`src/rtl/cpu_pkg.sv`:
```
// Shared definitions for the small CPU core: default widths, the HALT opcode
// and the fetch-sequencer state encoding.
package cpu_pkg;

    localparam int PC_W_DEF    = 8;
    localparam int INSTR_W_DEF = 8;

    localparam logic [3:0] OPC_HALT = 4'b1111;

    typedef enum logic [1:0] {
        ST_IDLE  = 2'd0,
        ST_FETCH = 2'd1,
        ST_EXEC  = 2'd2,
        ST_HALT  = 2'd3
    } fetch_state_t;

endpackage

```
`src/rtl/program_counter.sv`:
```
// Program counter register: load a target, increment with natural wraparound,
// or hold. Load wins if both are requested.
module program_counter #(
    parameter int PC_W = 8
) (
    input  logic            clk,
    input  logic            rst_n,
    input  logic            load,
    input  logic            inc,
    input  logic [PC_W-1:0] load_addr,
    output logic [PC_W-1:0] pc
);

    always_ff @(posedge clk or negedge rst_n) begin
        if (!rst_n) begin
            pc <= '0;
        end else if (load) begin
            pc <= load_addr;
        end else if (inc) begin
            pc <= pc + 1'b1;
        end
    end

endmodule

```
`src/rtl/fetch_unit.sv`:
```
// Instruction fetch sequencer: IDLE -> FETCH (request until ack) -> EXEC
// (hold on stall, then halt, jump or fall through) -> FETCH, with HALT terminal.
module fetch_unit
    import cpu_pkg::*;
#(
    parameter int PC_W    = PC_W_DEF,
    parameter int INSTR_W = INSTR_W_DEF
) (
    input  logic               clk,
    input  logic               rst_n,
    output logic               imem_req,
    output logic [PC_W-1:0]    imem_addr,
    input  logic               imem_ack,
    input  logic [INSTR_W-1:0] imem_rdata,
    output logic [3:0]         opcode,
    output logic [3:0]         operand,
    output logic               instr_valid,
    input  logic               jmp_sel,
    input  logic [PC_W-1:0]    jmp_addr,
    input  logic               stall,
    output logic [PC_W-1:0]    pc_out,
    output logic               halted,
    output logic [1:0]         state_dbg
);

    // imem handshake: imem_req is high for every FETCH cycle and the word is
    // taken on the first cycle where imem_req && imem_ack; ack is ignored otherwise.

    fetch_state_t       state, state_nxt;
    logic [INSTR_W-1:0] ir;
    logic               ir_load;
    logic               pc_inc;
    logic               pc_load;
    logic [PC_W-1:0]    pc;

    program_counter #(.PC_W(PC_W)) u_pc (
        .clk       (clk),
        .rst_n     (rst_n),
        .load      (pc_load),
        .inc       (pc_inc),
        .load_addr (jmp_addr),
        .pc        (pc)
    );

    always_ff @(posedge clk or negedge rst_n) begin
        if (!rst_n) begin
            state <= ST_IDLE;
            ir    <= '0;
        end else begin
            state <= state_nxt;
            if (ir_load) begin
                ir <= imem_rdata;
            end
        end
    end

    always_comb begin
        state_nxt = state;
        ir_load   = 1'b0;
        pc_inc    = 1'b0;
        pc_load   = 1'b0;
        case (state)
            ST_IDLE: state_nxt = ST_FETCH;
            ST_FETCH: begin
                if (imem_ack) begin
                    ir_load   = 1'b1;
                    pc_inc    = 1'b1;
                    state_nxt = ST_EXEC;
                end
            end
            ST_EXEC: begin
                // HALT outranks a taken jump; the PC stays at the post-increment value.
                if (!stall) begin
                    if (opcode == OPC_HALT) begin
                        state_nxt = ST_HALT;
                    end else begin
                        pc_load   = jmp_sel;
                        state_nxt = ST_FETCH;
                    end
                end
            end
            ST_HALT: state_nxt = ST_HALT;
            default: state_nxt = ST_IDLE;
        endcase
    end

    assign imem_req    = (state == ST_FETCH);
    assign imem_addr   = pc;
    assign instr_valid = (state == ST_EXEC);
    assign halted      = (state == ST_HALT);
    assign opcode      = ir[INSTR_W-1 -: 4];
    assign operand     = ir[3:0];
    assign pc_out      = pc;
    assign state_dbg   = state;

endmodule

```
`config.mk`:
```
export PLATFORM = asap7
export DESIGN_NAME = fetch_unit
export DESIGN_NICKNAME = d
export VERILOG_FILES = /design/src/rtl/cpu_pkg.sv /design/src/rtl/program_counter.sv /design/src/rtl/fetch_unit.sv
export SDC_FILE = /design/constraint.sdc
export NUM_CORES = 1
export LEC_CHECK = 0
export ABC_AREA = 1
export BUFFER_PORTS_ARGS = -buffer_cell BUFx2_ASAP7_75t_R
export CORE_MARGIN = 1.2
export CORE_UTILIZATION = 30
export CORNER = TC
export DETAILED_ROUTE_END_ITERATION = 8
export SYNTH_ARGS = -nofsm -noshare
export SYNTH_HDL_FRONTEND = slang
export SYNTH_SLANG_ARGS = --single-unit
```
`constraint.sdc`:
```
# times in ps, capacitances in fF
create_clock -name clk -period 420 [get_ports clk]
set_input_delay 105 -clock clk [delete_from_list [all_inputs] [get_ports clk]]
set_output_delay 105 -clock clk [all_outputs]
set_load 0.5 [all_outputs]
```
### Word level (Yosys, flattened, before mapping)

Index checks and enable logic that the tools add are counted.

* output and inout port bits: 29
* input bits: 21
* flip-flop bits (word level): 18

* equality and inequality tests: 6
* reduce and logical (&&, ||, !) cells: 3
* multiplexer cells: 11
* add/sub/neg operators: 1

Operators with widths (number)
* two-way mux 8 bit: 2
* adder 8 x 1 -> 8 bit, second input constant: 1
* one-hot mux 2 bit (4 select lines): 1
* two-way mux 2 bit: 3
* two-way mux 1 bit: 5
* == test 2 bit, second input constant: 2
* == test 4 bit, second input constant: 1
* == test 2 x 1 -> 1 bit, second input constant: 1
* zero test 2 bit: 1
* != test 2 x 1 -> 1 bit, second input constant: 1
* != test 2 bit, second input constant: 1
* AND reduction 2 bit: 1
* nonzero test 2 bit: 1

### Logic depth before layout (Yosys ltp)

Gate-level depths: netlist of run 1.

* depth after elaboration: 5
* mapped depth: 7
* gate-level depth less buffers: 7

### Hierarchy

Synthesis of run 1 repeated with hierarchy kept, for this count alone.

* cells, all modules: 130
* area total of the unflattened synthesis: 18.050 um^2

Modules (own cells, without submodules)
* fetch_unit: instances 1, area an instance 9.710 um^2, cells an instance 71
* program_counter: instances 1, area an instance 8.340 um^2, cells an instance 59

### Least setup slack after synthesis of run 1

Ideal clock, no wire load.

* path kind: input port to flip-flop
* start point: input port stall
* end point: register u_pc.pc[3]
* stages on the path: 6
* arrival: 211.7 ps
* path slack: 180.1 ps
* data required time: 391.8 ps
* library setup time: 28.2 ps
* path buffers: 0
* path through: INVx1 -> NAND2x1 -> NOR2x1 -> AOI21x1 -> NAND2x1 -> NAND3x1

* cells in the longest elaborated chain, start to end: 3
* elaborated cells between the ends (all ways): 4
* those cells by class: 3 x mux; 1 x reduce/logical

RTL lines
* from (decl): line fetch_unit.sv:20 `input logic stall,`
* two-way mux 1 bit (*): line fetch_unit.sv:73 `if (!stall) begin`
* two-way mux 1 bit (*): line fetch_unit.sv:62 `case (state)`
* two-way mux 8 bit or nonzero test 2 bit (tied branches)
* to (signal assigned): line program_counter.sv:18 `pc <= load_addr;`
* to (signal assigned): line program_counter.sv:20 `pc <= pc + 1'b1;`
* to (decl): line program_counter.sv:11 `output logic [PC_W-1:0] pc`

Mark *: on every way between the ends. The rest lies on a longest branch, timed or not.
A chain may end at the register's enable or synchronous reset.

### Worst setup path in the final report of run 1

* start point: register state[1], in the netlist state_dbg[1]
* end point: output port imem_req

* cells in the longest elaborated chain, start to end: 1

RTL lines
* from (decl): line fetch_unit.sv:29 `fetch_state_t state, state_nxt;`
* from (signal assigned): line fetch_unit.sv:50 `state <= state_nxt;`
* == test 2 x 1 -> 1 bit: line fetch_unit.sv:87 `assign imem_req = (state == ST_FETCH);`
* to (decl): line fetch_unit.sv:11 `output logic imem_req,`

No other way between the ends.

==> flow_metrics.env, run 1 <==
export IMPL_reg2reg_slack_ps=153
export IMPL_drv_slew=0
export IMPL_ctsLongestPathBuffers=2
export IMPL_yosysTopAreaCellShare=0.390
export IMPL_coreArea_um2=55.1
export IMPL_vias=1234
export IMPL_fmax_ghz=3.32
export IMPL_cts_max_level=1
export IMPL_wire_per_inst_um=1.39
export IMPL_io_buffers=49
export IMPL_first_pass_iters=3
export IMPL_pwr_density_cell_nw_per_um2=13000
export IMPL_period_share=0.717
export IMPL_avgSynthCellArea_um2=0.127
export IMPL_min_path_type="in2async"
export IMPL_cp_cell_sequence="INVx5 -> NOR2x1 -> BUFx2"
export IMPL_place_ws_ps=136
export IMPL_dp_hpwl_um=286
export IMPL_cts_setup_buffers=0
export IMPL_post_dp_cell_area_um2=22.5
export IMPL_grt_pass1_vias=1239
export IMPL_syn_cell_area_um2=17.5
export IMPL_ir_worst_vdd_uv=2010
export IMPL_finalPower_mw=0.297
export IMPL_synth_seq_area_share=0.390
export IMPL_worstPathMaxFanout=4
export IMPL_path_clk_slew_ps=33
export IMPL_wl_um=351
export IMPL_antenna_cells=0
export IMPL_cts_resized=0
export IMPL_crit_path_end_kind="output port"
export IMPL_ys_flop_type="DFFASRHQNx1"
export IMPL_grt_use_total=0.0451
export IMPL_drc=0
export IMPL_path_buf_inv=2
export IMPL_postSynthCellCount=138
export IMPL_drive_above_1_share=0.323
export IMPL_yosys_top_cells_area="DFFASRHQNx1 (39%), NOR2x1 (11%), NAND2x1 (10%)"
export IMPL_start_util=0.318
export IMPL_async_flop_share=1.00
export IMPL_final_util=0.416
export IMPL_cts_sinks=18
export IMPL_cts_root_buffer="BUFx2"
export IMPL_static_leakage_power_nw=15.2
export IMPL_synth_top_area_cell="DFFASRHQNx1"
export IMPL_max_slew_worst_pin_slew_ps=84.6
export IMPL_cp_arrival_ps=196
export IMPL_numCtsBuffers=3
export IMPL_ys_types=24
export IMPL_critPathMaxStageDelay_ps=92
export IMPL_fp_dieW_um=10.0
export IMPL_clock_skew_ps=2.12
export IMPL_boundaryPins=50
export IMPL_cts_tree="done"
export IMPL_ys_top_cells_by_count="NOR2x1 (23), INVx1 (22), NAND2x1 (20), DFFASRHQNx1 (18), AO21x1 (11)"
export IMPL_dieArea_um2=101
export IMPL_drt_iter0_drc=18
export IMPL_layout_setup_ws_ps=119
export IMPL_wl_m2_um=149
export IMPL_postLayoutCellArea_um2=22.9
export IMPL_final_setup_tns_ps=0
export IMPL_synthMostInstantiatedCell="NOR2x1"
export IMPL_fin_nets=220
export IMPL_die_y_um=10.0
export IMPL_grt_pass1_wl_um=578
export IMPL_status="completed"
export IMPL_postRouteAntennaNets=0
export IMPL_routabilityCongestion=0.535
export IMPL_slowest_stage="DFFASRHQNx1"
export IMPL_grt_overflow_total=0
export IMPL_area_growth_pct=30.9
export IMPL_core_rowCount=27
export IMPL_rsz0062_at_grt="false"
export IMPL_required_ps=315
export IMPL_critPathLaunchType="flip-flop"
export IMPL_insertion_delay_ps=45
export IMPL_synth_seq_cells=18
export IMPL_synth_warning_count=1
export IMPL_critPathTopFamily="flip-flops"
export IMPL_setup_viol=0
export IMPL_viasPerCell=4.90
export IMPL_hold_viol=0
export IMPL_routed_wl_m3_um=141
export IMPL_cap_violations=0
export IMPL_slew_limit_headroom=0.735
export IMPL_grt_max_degree=20
export IMPL_cts_hold_buf=0
export IMPL_wl_m4_um=40
export IMPL_crit_type="reg2out"
export IMPL_fin_crit_ps=301
==> power by group <==
part	switching, mW	total, mW	internal [mW]
sequential	0.0259	0.108	0.0825
clock	0.0163	0.0316	0.0153
combinational	0.0785	0.157	0.0784
total	0.121	0.297	0.176
==> sequential cells by signal, indices dropped and copies added (netlist names) <==
signal / cells
ir: 8
state_dbg: 2
u_pc.pc: 8
==> kinds of logic (layout without fill, tap and decap cells) <==
kind of cell	after synthesis	after routing	share of synthesized area
AO/OA/AOI/OAI	28	28	0.170
AND/OR/NAND/NOR	54	54	0.297
XOR/XNOR	2	2	0.0183
flip-flops	18	18	0.390
buffers and inverters	35	78	0.122
other	1	18	0.00250
==> cell usage in the layout, fill, tap and decap left out, types with 2 or more instances in the layout <==
| master | netlist | final |
|---|---|---|
| NAND3x1 | 3 | 3 |
| AND3x1 | 2 | 2 |
| INVx1 | 22 | 22 |
| AOI21x1 | 4 | 4 |
| TIEHIx1 | 1 | 18 |
| XOR2x2 | 2 | 2 |
| NOR2x1 | 23 | 23 |
| BUFx2 | 8 | 52 |
| OA21x2 | 2 | 2 |
| NAND2x1 | 20 | 20 |
| NOR3x1 | 2 | 2 |
| AO21x1 | 11 | 11 |
| DFFASRHQNx1 | 18 | 18 |
| OAI21x1 | 9 | 9 |
==> final timing paths <==
path | startpoint | depth (start not counted) | endpoint
worst min register to register | ir[0]$_DFFE_PN0P_ | 2 | ir[0]$_DFFE_PN0P_
worst max-delay path | state_dbg[1]$_DFFE_PN0P_ | 3 | imem_req
min in group clk | jmp_addr[2] | 3 | u_pc.pc[2]$_DFFE_PN0P_
worst max register to register | state_dbg[0]$_DFFE_PN0P_ | 5 | u_pc.pc[7]$_DFFE_PN0P_
max in group asynchronous | rst_n | 1 | state_dbg[1]$_DFFE_PN0P_
worst min-delay path | rst_n | 1 | u_pc.pc[5]$_DFFE_PN0P_
==> worst register-to-register path: stages (launching register included) <==
cell and delay [ps]:
DFFASRHQNx1 92, INVx6 19, AND3x1 47, BUFx3 48, OAI21x1 28, NAND2x1 16
==> layout make-up <==
type,count,area [um2]
timing repair buffer,50,3.66
multi-input combinational,84,8.50
clock buffer,4,0.394
tie,18,0.787
inverter,24,1.18
fill,323,32.2
tap,54,1.57
sequential,18,6.82
==> layer usage <==
| layer | vias up | GRT usage | share of wire |
|---|---|---|---|
| M7 | - | 0 | 0 |
| M6 | 0 | 0 | 0 |
| M5 | 0 | 0.0139 | 0.054 |
| M4 | 20 | 0.0304 | 0.11 |
| M3 | 71 | 0.0771 | 0.40 |
| M2 | 627 | 0.101 | 0.42 |
| M1 | 516 | - | - |
==> metrics by stage <==
stage / std cells / hold slack (ps)
2_1_floorplan: 155 / 73.5
3_3_place_gp: 248 / 77.4
3_5_place_dp: 248 / 77.3
4_1_cts: 252 / 63.0
5_1_grt: 252 / 61.4
6_report: 252 / 62.3
No activity file was read; power rests on OpenSTA's default activity.
==> inputs of run 2 (changes only) <==
--- a/config.mk
+++ b/config.mk
@@ -5,7 +5,7 @@
 export SDC_FILE = /design/constraint.sdc
 export NUM_CORES = 1
 export LEC_CHECK = 0
-export ABC_AREA = 1
+export ABC_AREA = 0
 export BUFFER_PORTS_ARGS = -buffer_cell BUFx2_ASAP7_75t_R
 export CORE_MARGIN = 1.2
 export CORE_UTILIZATION = 30
==> constraint.sdc (replaced) <==
# times in ps, capacitances in fF
create_clock -name clk -period 250 [get_ports clk]
set_input_delay 62.5 -clock clk [delete_from_list [all_inputs] [get_ports clk]]
set_output_delay 62.5 -clock clk [all_outputs]
set_load 0.5 [all_outputs]
==> run 2 against run 1 <==
Global-route usage is 0.31 points higher. Final area decreased by 7.1%. Count of clock-buffer cells in the layout unchanged. Setup slack worse by 110 ps. Core utilization increased by 4.0 points. Sequential cell count stayed put. Via count is 0.97% lower. Synthesized cell count shrank 18%. Critical path depth rose by 2. Critical endpoint is now u_pc.pc[7]$_DFFE_PN0P_. Clock skew up 1.3 ps. Routed wire length shrank 5.1%. Highest routed layer unchanged. Die area is 13% lower.
==> flow_metrics.env, run 2 <==
export IMPL_ys_top_cells_by_count="INVx1 (22), DFFASRHQNx1 (18), AO21x1 (17), BUFx2 (11), NOR2x1 (11)"
export IMPL_first_pass_iters=2
export IMPL_wire_per_inst_um=1.41
export IMPL_layout_setup_ws_ps=4.72
export IMPL_period_share=0.981
export IMPL_start_util=0.314
export IMPL_cts_max_level=1
export IMPL_grt_overflow_total=0
export IMPL_synth_top_area_cell="DFFASRHQNx1"
export IMPL_critPathMaxStageDelay_ps=67
export IMPL_drv_slew=0
export IMPL_numCtsBuffers=3
export IMPL_cp_cell_sequence="OR4x1 -> AND5x1 -> BUFx3 -> AO32x1 -> AO21x2"
export IMPL_antenna_cells=0
export IMPL_synth_seq_area_share=0.466
export IMPL_ys_types=25
export IMPL_yosysTopAreaCellShare=0.466
export IMPL_final_setup_tns_ps=0
export IMPL_reg2reg_slack_ps=5
export IMPL_fp_dieW_um=9.39
export IMPL_postSynthCellCount=113
export IMPL_postRouteAntennaNets=0
export IMPL_cts_sinks=18
export IMPL_yosys_top_cells_area="DFFASRHQNx1 (47%), AO21x1 (10%), INVx1 (6.6%)"
export IMPL_worstPathMaxFanout=6
export IMPL_drc=0
export IMPL_pwr_density_cell_nw_per_um2=21400
export IMPL_avgSynthCellArea_um2=0.130
export IMPL_max_slew_worst_pin_slew_ps=80.4
export IMPL_wl_um=333
export IMPL_async_flop_share=1.00
export IMPL_insertion_delay_ps=45
export IMPL_grt_max_degree=19
export IMPL_timing_rr_end="u_pc.pc[7]$_DFFE_PN0P_"
export IMPL_drive_above_1_share=0.455
export IMPL_synth_warning_count=1
export IMPL_boundaryPins=50
export IMPL_dp_hpwl_um=277
export IMPL_dp_cells=231
export IMPL_clock_skew_ps=3.41
export IMPL_required_ps=294
export IMPL_cts_hold_buf=0
export IMPL_final_cell_mix="BUFx2 (52), INVx1 (21), DFFASRHQNx1 (18), TIEHIx1 (18), AO21x1 (17)"
export IMPL_grt_pass1_vias=1210
export IMPL_slowest_stage="DFFASRHQNx1"
export IMPL_routabilityCongestion=0.535
export IMPL_final_cells=237
export IMPL_final_common_cell="BUFx2"
export IMPL_io_buffers=49
export IMPL_place_ws_ps=1.13
export IMPL_fmax_ghz=4.08
export IMPL_crit_reg2reg_launch="ir[6]$_DFFE_PN0P_"
export IMPL_fin_nets=209
export IMPL_grt_use_total=0.0482
export IMPL_r2r_cells=5
export IMPL_ctsLongestPathBuffers=2
export IMPL_grt_pass1_wl_um=547
export IMPL_finalPower_mw=0.455
export IMPL_synthMostInstantiatedCell="INVx1"
export IMPL_syn_cell_area_um2=14.7
export IMPL_cts_root_buffer="BUFx2"
export IMPL_dieArea_um2=88.1
export IMPL_slew_limit_headroom=0.749
export IMPL_setup_viol=0
export IMPL_final_util=0.456
export IMPL_drt_iter0_drc=13
export IMPL_path_clk_slew_ps=32
export IMPL_coreArea_um2=46.7
export IMPL_cap_violations=0
export IMPL_core_rowCount=25
export IMPL_viasPerCell=5.16
export IMPL_cts_tree="done"
export IMPL_fin_crit_ps=245
export IMPL_vias=1222
export IMPL_ys_flop_type="DFFASRHQNx1"
export IMPL_cp_arrival_ps=289
export IMPL_critPathLaunchType="flip-flop"
export IMPL_hold_viol=0
export IMPL_crit_type="reg2reg"
export IMPL_min_path_type="in2async"
export IMPL_static_leakage_power_nw=16.4
export IMPL_area_growth_pct=45.3
export IMPL_rsz0062_at_grt="true"
export IMPL_status="completed"
export IMPL_crit_path_end_kind="flip-flop"
export IMPL_die_y_um=9.39
export IMPL_ir_worst_vdd_uv=3510
export IMPL_synth_seq_cells=18
run 2: cell count changes in the layout (fill, tap and decap cells not counted), sizes merged, moves of 6 or more:
cell,previous run,this run
AO21,11,18
AO32,0,6
BUF,54,69
NAND2,21,1
NOR2,24,12
OAI21,9,0
run 2: final cells by class:
type                            count  area (um2)
Clock buffer                        4       0.394
Sequential cell                    18        6.82
Timing Repair Buffer               65        4.97
Fill cell                         251        25.4
Tie cell                           18       0.787
Multi-Input combinational cell     58        5.76
Tap cell                           50        1.46
Inverter                           24        1.09
run 2: how the worst max path moves through the flow:
stage	depth (start not counted)	end	from
finish	5	u_pc.pc[7]$_DFFE_PN0P_	ir[6]$_DFFE_PN0P_
global route	5	u_pc.pc[2]$_DFFE_PN0P_	ir[6]$_DFFE_PN0P_
global placement	6	u_pc.pc[2]$_DFFE_PN0P_	stall
detailed placement	6	u_pc.pc[2]$_DFFE_PN0P_	stall
floorplan	5	u_pc.pc[7]$_DFFE_PN0P_	u_pc.pc[1]$_DFFE_PN0P_
CTS	3	imem_req	state_dbg[1]$_DFFE_PN0P_
run 2: layer usage:
layer	share of wire	wire (um)	GRT usage
M2	0.41	135	0.107
M3	0.44	146	0.0886
M4	0.11	37	0.0245
M5	0.039	13	0.0159
M6	0	0	0
M7	0	0	0
run 2: through the flow:
stage	hold slack (ps)	cell area, um2
after floorplan	41.3	15.4
after detailed placement	74.1	20.7
after global placement	72.8	20.7
final	20.3	21.3
after global routing	19.8	21.3
after CTS	20.5	21.1
run 2: report_power, final:
part,switching (mW),internal (mW)
combinational,0.101,0.140
clock,0.0272,0.0258
sequential,0.0262,0.134
total,0.155,0.300
run 2: cells by family (layout without fill, tap and decap cells):
logic type | Yosys count | in the layout | synth area share
XOR/XNOR | 1 | 1 | 0.0109
flip-flops | 18 | 18 | 0.466
AO/OA/AOI/OAI | 33 | 33 | 0.229
buffers and inverters | 36 | 93 | 0.138
AND/OR/NAND/NOR | 24 | 24 | 0.153
other | 1 | 18 | 0.00299
run 2: critical path: cells and delay by family, from the launching register on:
family | cells | cell delay [ps]
AO/OA/AOI/OAI | 2 | 54
buffers and inverters | 1 | 30
flip-flops | 1 | 67
AND/OR/NAND/NOR | 2 | 91
run 2: what timing repair did:
item | 4_1_cts | 5_1_grt
gates resized for setup | 1 | 0
endpoints found under the setup margin | 2 | 7
setup buffers | 0 | 2
==> inputs of run 3 (changes only) <==
--- a/config.mk
+++ b/config.mk
@@ -6,7 +6,7 @@
 export NUM_CORES = 1
 export LEC_CHECK = 0
 export ABC_AREA = 0
-export BUFFER_PORTS_ARGS = -buffer_cell BUFx2_ASAP7_75t_R
+export BUFFER_PORTS_ARGS = -buffer_cell BUFx3_ASAP7_75t_R
 export CORE_MARGIN = 1.2
 export CORE_UTILIZATION = 30
 export CORNER = TC
==> run 3 against run 2 <==
Clock power hardly changed. Sequential share of layout area is 1.2 points lower. Critical path depth unchanged. Final area is 4.0% higher. Routed wire length increased by 3.0%. Power rose by 6.6%. Sequential cell count unchanged. Cell count unchanged. Sequential power about the same. Die area unchanged. Global-route usage rose by 0.15 points. Count of clock-buffer cells in the layout is the same. Largest power group unchanged.
==> flow_metrics.env, run 3 (synthesis results as in run 2) <==
export IMPL_status="completed"
export IMPL_wire_per_inst_um=1.45
export IMPL_period_share=0.974
export IMPL_final_common_cell="BUFx3"
export IMPL_grt_pass1_vias=1225
export IMPL_dp_hpwl_um=286
export IMPL_grt_pass1_wl_um=566
export IMPL_start_util=0.314
export IMPL_rsz0062_at_grt="true"
export IMPL_area_growth_pct=51.0
export IMPL_fp_dieW_um=9.39
export IMPL_critPathLaunchType="flip-flop"
export IMPL_wl_um=343
export IMPL_viasPerCell=5.19
export IMPL_boundaryPins=50
export IMPL_cts_tree="done"
export IMPL_cts_sinks=18
export IMPL_cts_root_buffer="BUFx2"
export IMPL_slew_limit_headroom=0.815
export IMPL_grt_use_total=0.0497
export IMPL_postRouteAntennaNets=0
export IMPL_r2r_cells=5
export IMPL_comb_power_share=0.559
export IMPL_p_int_mw=0.327
export IMPL_grt_overflow_total=0
export IMPL_vias=1230
export IMPL_drive_above_1_share=0.460
export IMPL_hold_viol=0
export IMPL_dp_cells=230
export IMPL_path_clk_slew_ps=33
export IMPL_fin_crit_ps=244
export IMPL_ctsLongestPathBuffers=2
export IMPL_core_rowCount=25
export IMPL_min_path_type="in2async"
export IMPL_p_clk_frac=0.110
export IMPL_p_sw_frac=0.326
export IMPL_die_y_um=9.39
export IMPL_worstPathMaxFanout=5
export IMPL_p_seq_frac=0.331
export IMPL_fin_nets=209
export IMPL_dieArea_um2=88.1
export IMPL_power_switching_mw=0.158
export IMPL_first_pass_iters=2
export IMPL_pwr_density_cell_nw_per_um2=21900
export IMPL_routabilityCongestion=0.517
export IMPL_clock_skew_ps=4.47
export IMPL_required_ps=292
export IMPL_cap_violations=0
export IMPL_antenna_cells=0
export IMPL_setup_viol=0
export IMPL_final_cell_mix="BUFx3 (64), INVx1 (20), DFFASRHQNx1 (18), TIEHIx1 (18), AO21x1 (17)"
export IMPL_cts_max_level=1
export IMPL_layout_setup_ws_ps=6.45
export IMPL_drt_iter0_drc=10
export IMPL_place_ws_ps=6.59
export IMPL_numCtsBuffers=3
export IMPL_insertion_delay_ps=46
export IMPL_max_slew_worst_pin_slew_ps=59.2
export IMPL_grt_max_degree=19
export IMPL_drv_slew=0
export IMPL_fmax_ghz=4.11
export IMPL_static_leakage_power_nw=18.8
export IMPL_final_cells=237
export IMPL_drc=0
export IMPL_coreArea_um2=46.7
export IMPL_crit_type="reg2reg"
export IMPL_cp_arrival_ps=286
export IMPL_ir_worst_vdd_uv=2880
export IMPL_crit_path_end_kind="flip-flop"
export IMPL_io_buffers=49
-- run 3: cell types whose count changed in the layout (fill, tap and decap cells not counted) --
cell and change:
INVx2 +1, AND2x2 -1, AND2x4 +1, BUFx6f +1, BUFx2 -49, BUFx3 +48, INVx1 -1
-- run 3: final timing paths --
kind | start | end | slack [ps]
min in group clk | stall | state_dbg[0]$_DFFE_PN0P_ | 19
worst min-delay path | rst_n | u_pc.pc[3]$_DFFE_PN0P_ | 10
worst max register to register | ir[5]$_DFFE_PN0P_ | u_pc.pc[5]$_DFFE_PN0P_ | 6
worst min register to register | ir[1]$_DFFE_PN0P_ | ir[1]$_DFFE_PN0P_ | 72
max in group asynchronous | rst_n | ir[6]$_DFFE_PN0P_ | 217
worst max-delay path | ir[5]$_DFFE_PN0P_ | u_pc.pc[5]$_DFFE_PN0P_ | 6
-- run 3: power groups by stage --
stage	sequential (mW)	clock, mW	combinational [mW]
3_5_place_dp	0.163	0	0.262
6_report	0.160	0.0531	0.271
5_1_grt	0.163	0.0569	0.288
2_1_floorplan	0.168	0	0.134
4_1_cts	0.161	0.0537	0.263
3_3_place_gp	0.163	0	0.259
-- run 3: timing repair --
action                     in CTS  in global routing
setup endpoints to repair       2                  4
setup buffers                   0                  3
hold buffers                    0                  0
gates resized for setup         1                  3
-- run 3: metal layers --
metal / part of all wire / routed length (um) / global-route usage / vias to the layer above
M7: 0 / 0 / 0 / -
M6: 0 / 0 / 0 / 0
M5: 0.038 / 13 / 0.0183 / 0
M4: 0.10 / 36 / 0.0269 / 25
M2: 0.41 / 140 / 0.110 / 643
M3: 0.45 / 153 / 0.0889 / 72
M1: - / - / - / 490
-- run 3: cell type report --
| type | instances | area, um2 |
|---|---|---|
| repair buffers | 65 | 5.74 |
| fillers | 265 | 24.5 |
| clock buffers | 4 | 0.394 |
| multi-input cells | 58 | 5.82 |
| tie cells | 18 | 0.787 |
| flip-flops and latches | 18 | 6.82 |
| inverters | 24 | 1.11 |
| well taps | 50 | 1.46 |
-- run 3: metrics by stage --
step	TNS (ps)	instance area (um2)	hold slack [ps]	utilization	power (mW)
floorplan	0	15.4	41.3	-	0.302
global route	-3.15	22.1	8.70	0.474	0.508
finish	0	22.1	9.98	0.474	0.485
CTS	0	21.7	11.0	0.466	0.478
global placement	0	21.3	68.0	0.457	0.422
detailed placement	0	21.3	67.9	0.457	0.425
-- run 3: critical path, cell delays in order (launching register included) --
cell,delay (ps)
DFFASRHQNx1,67
OR4x1,46
AND5x1,43
BUFx3,30
AO32x1,30
AO21x1,22
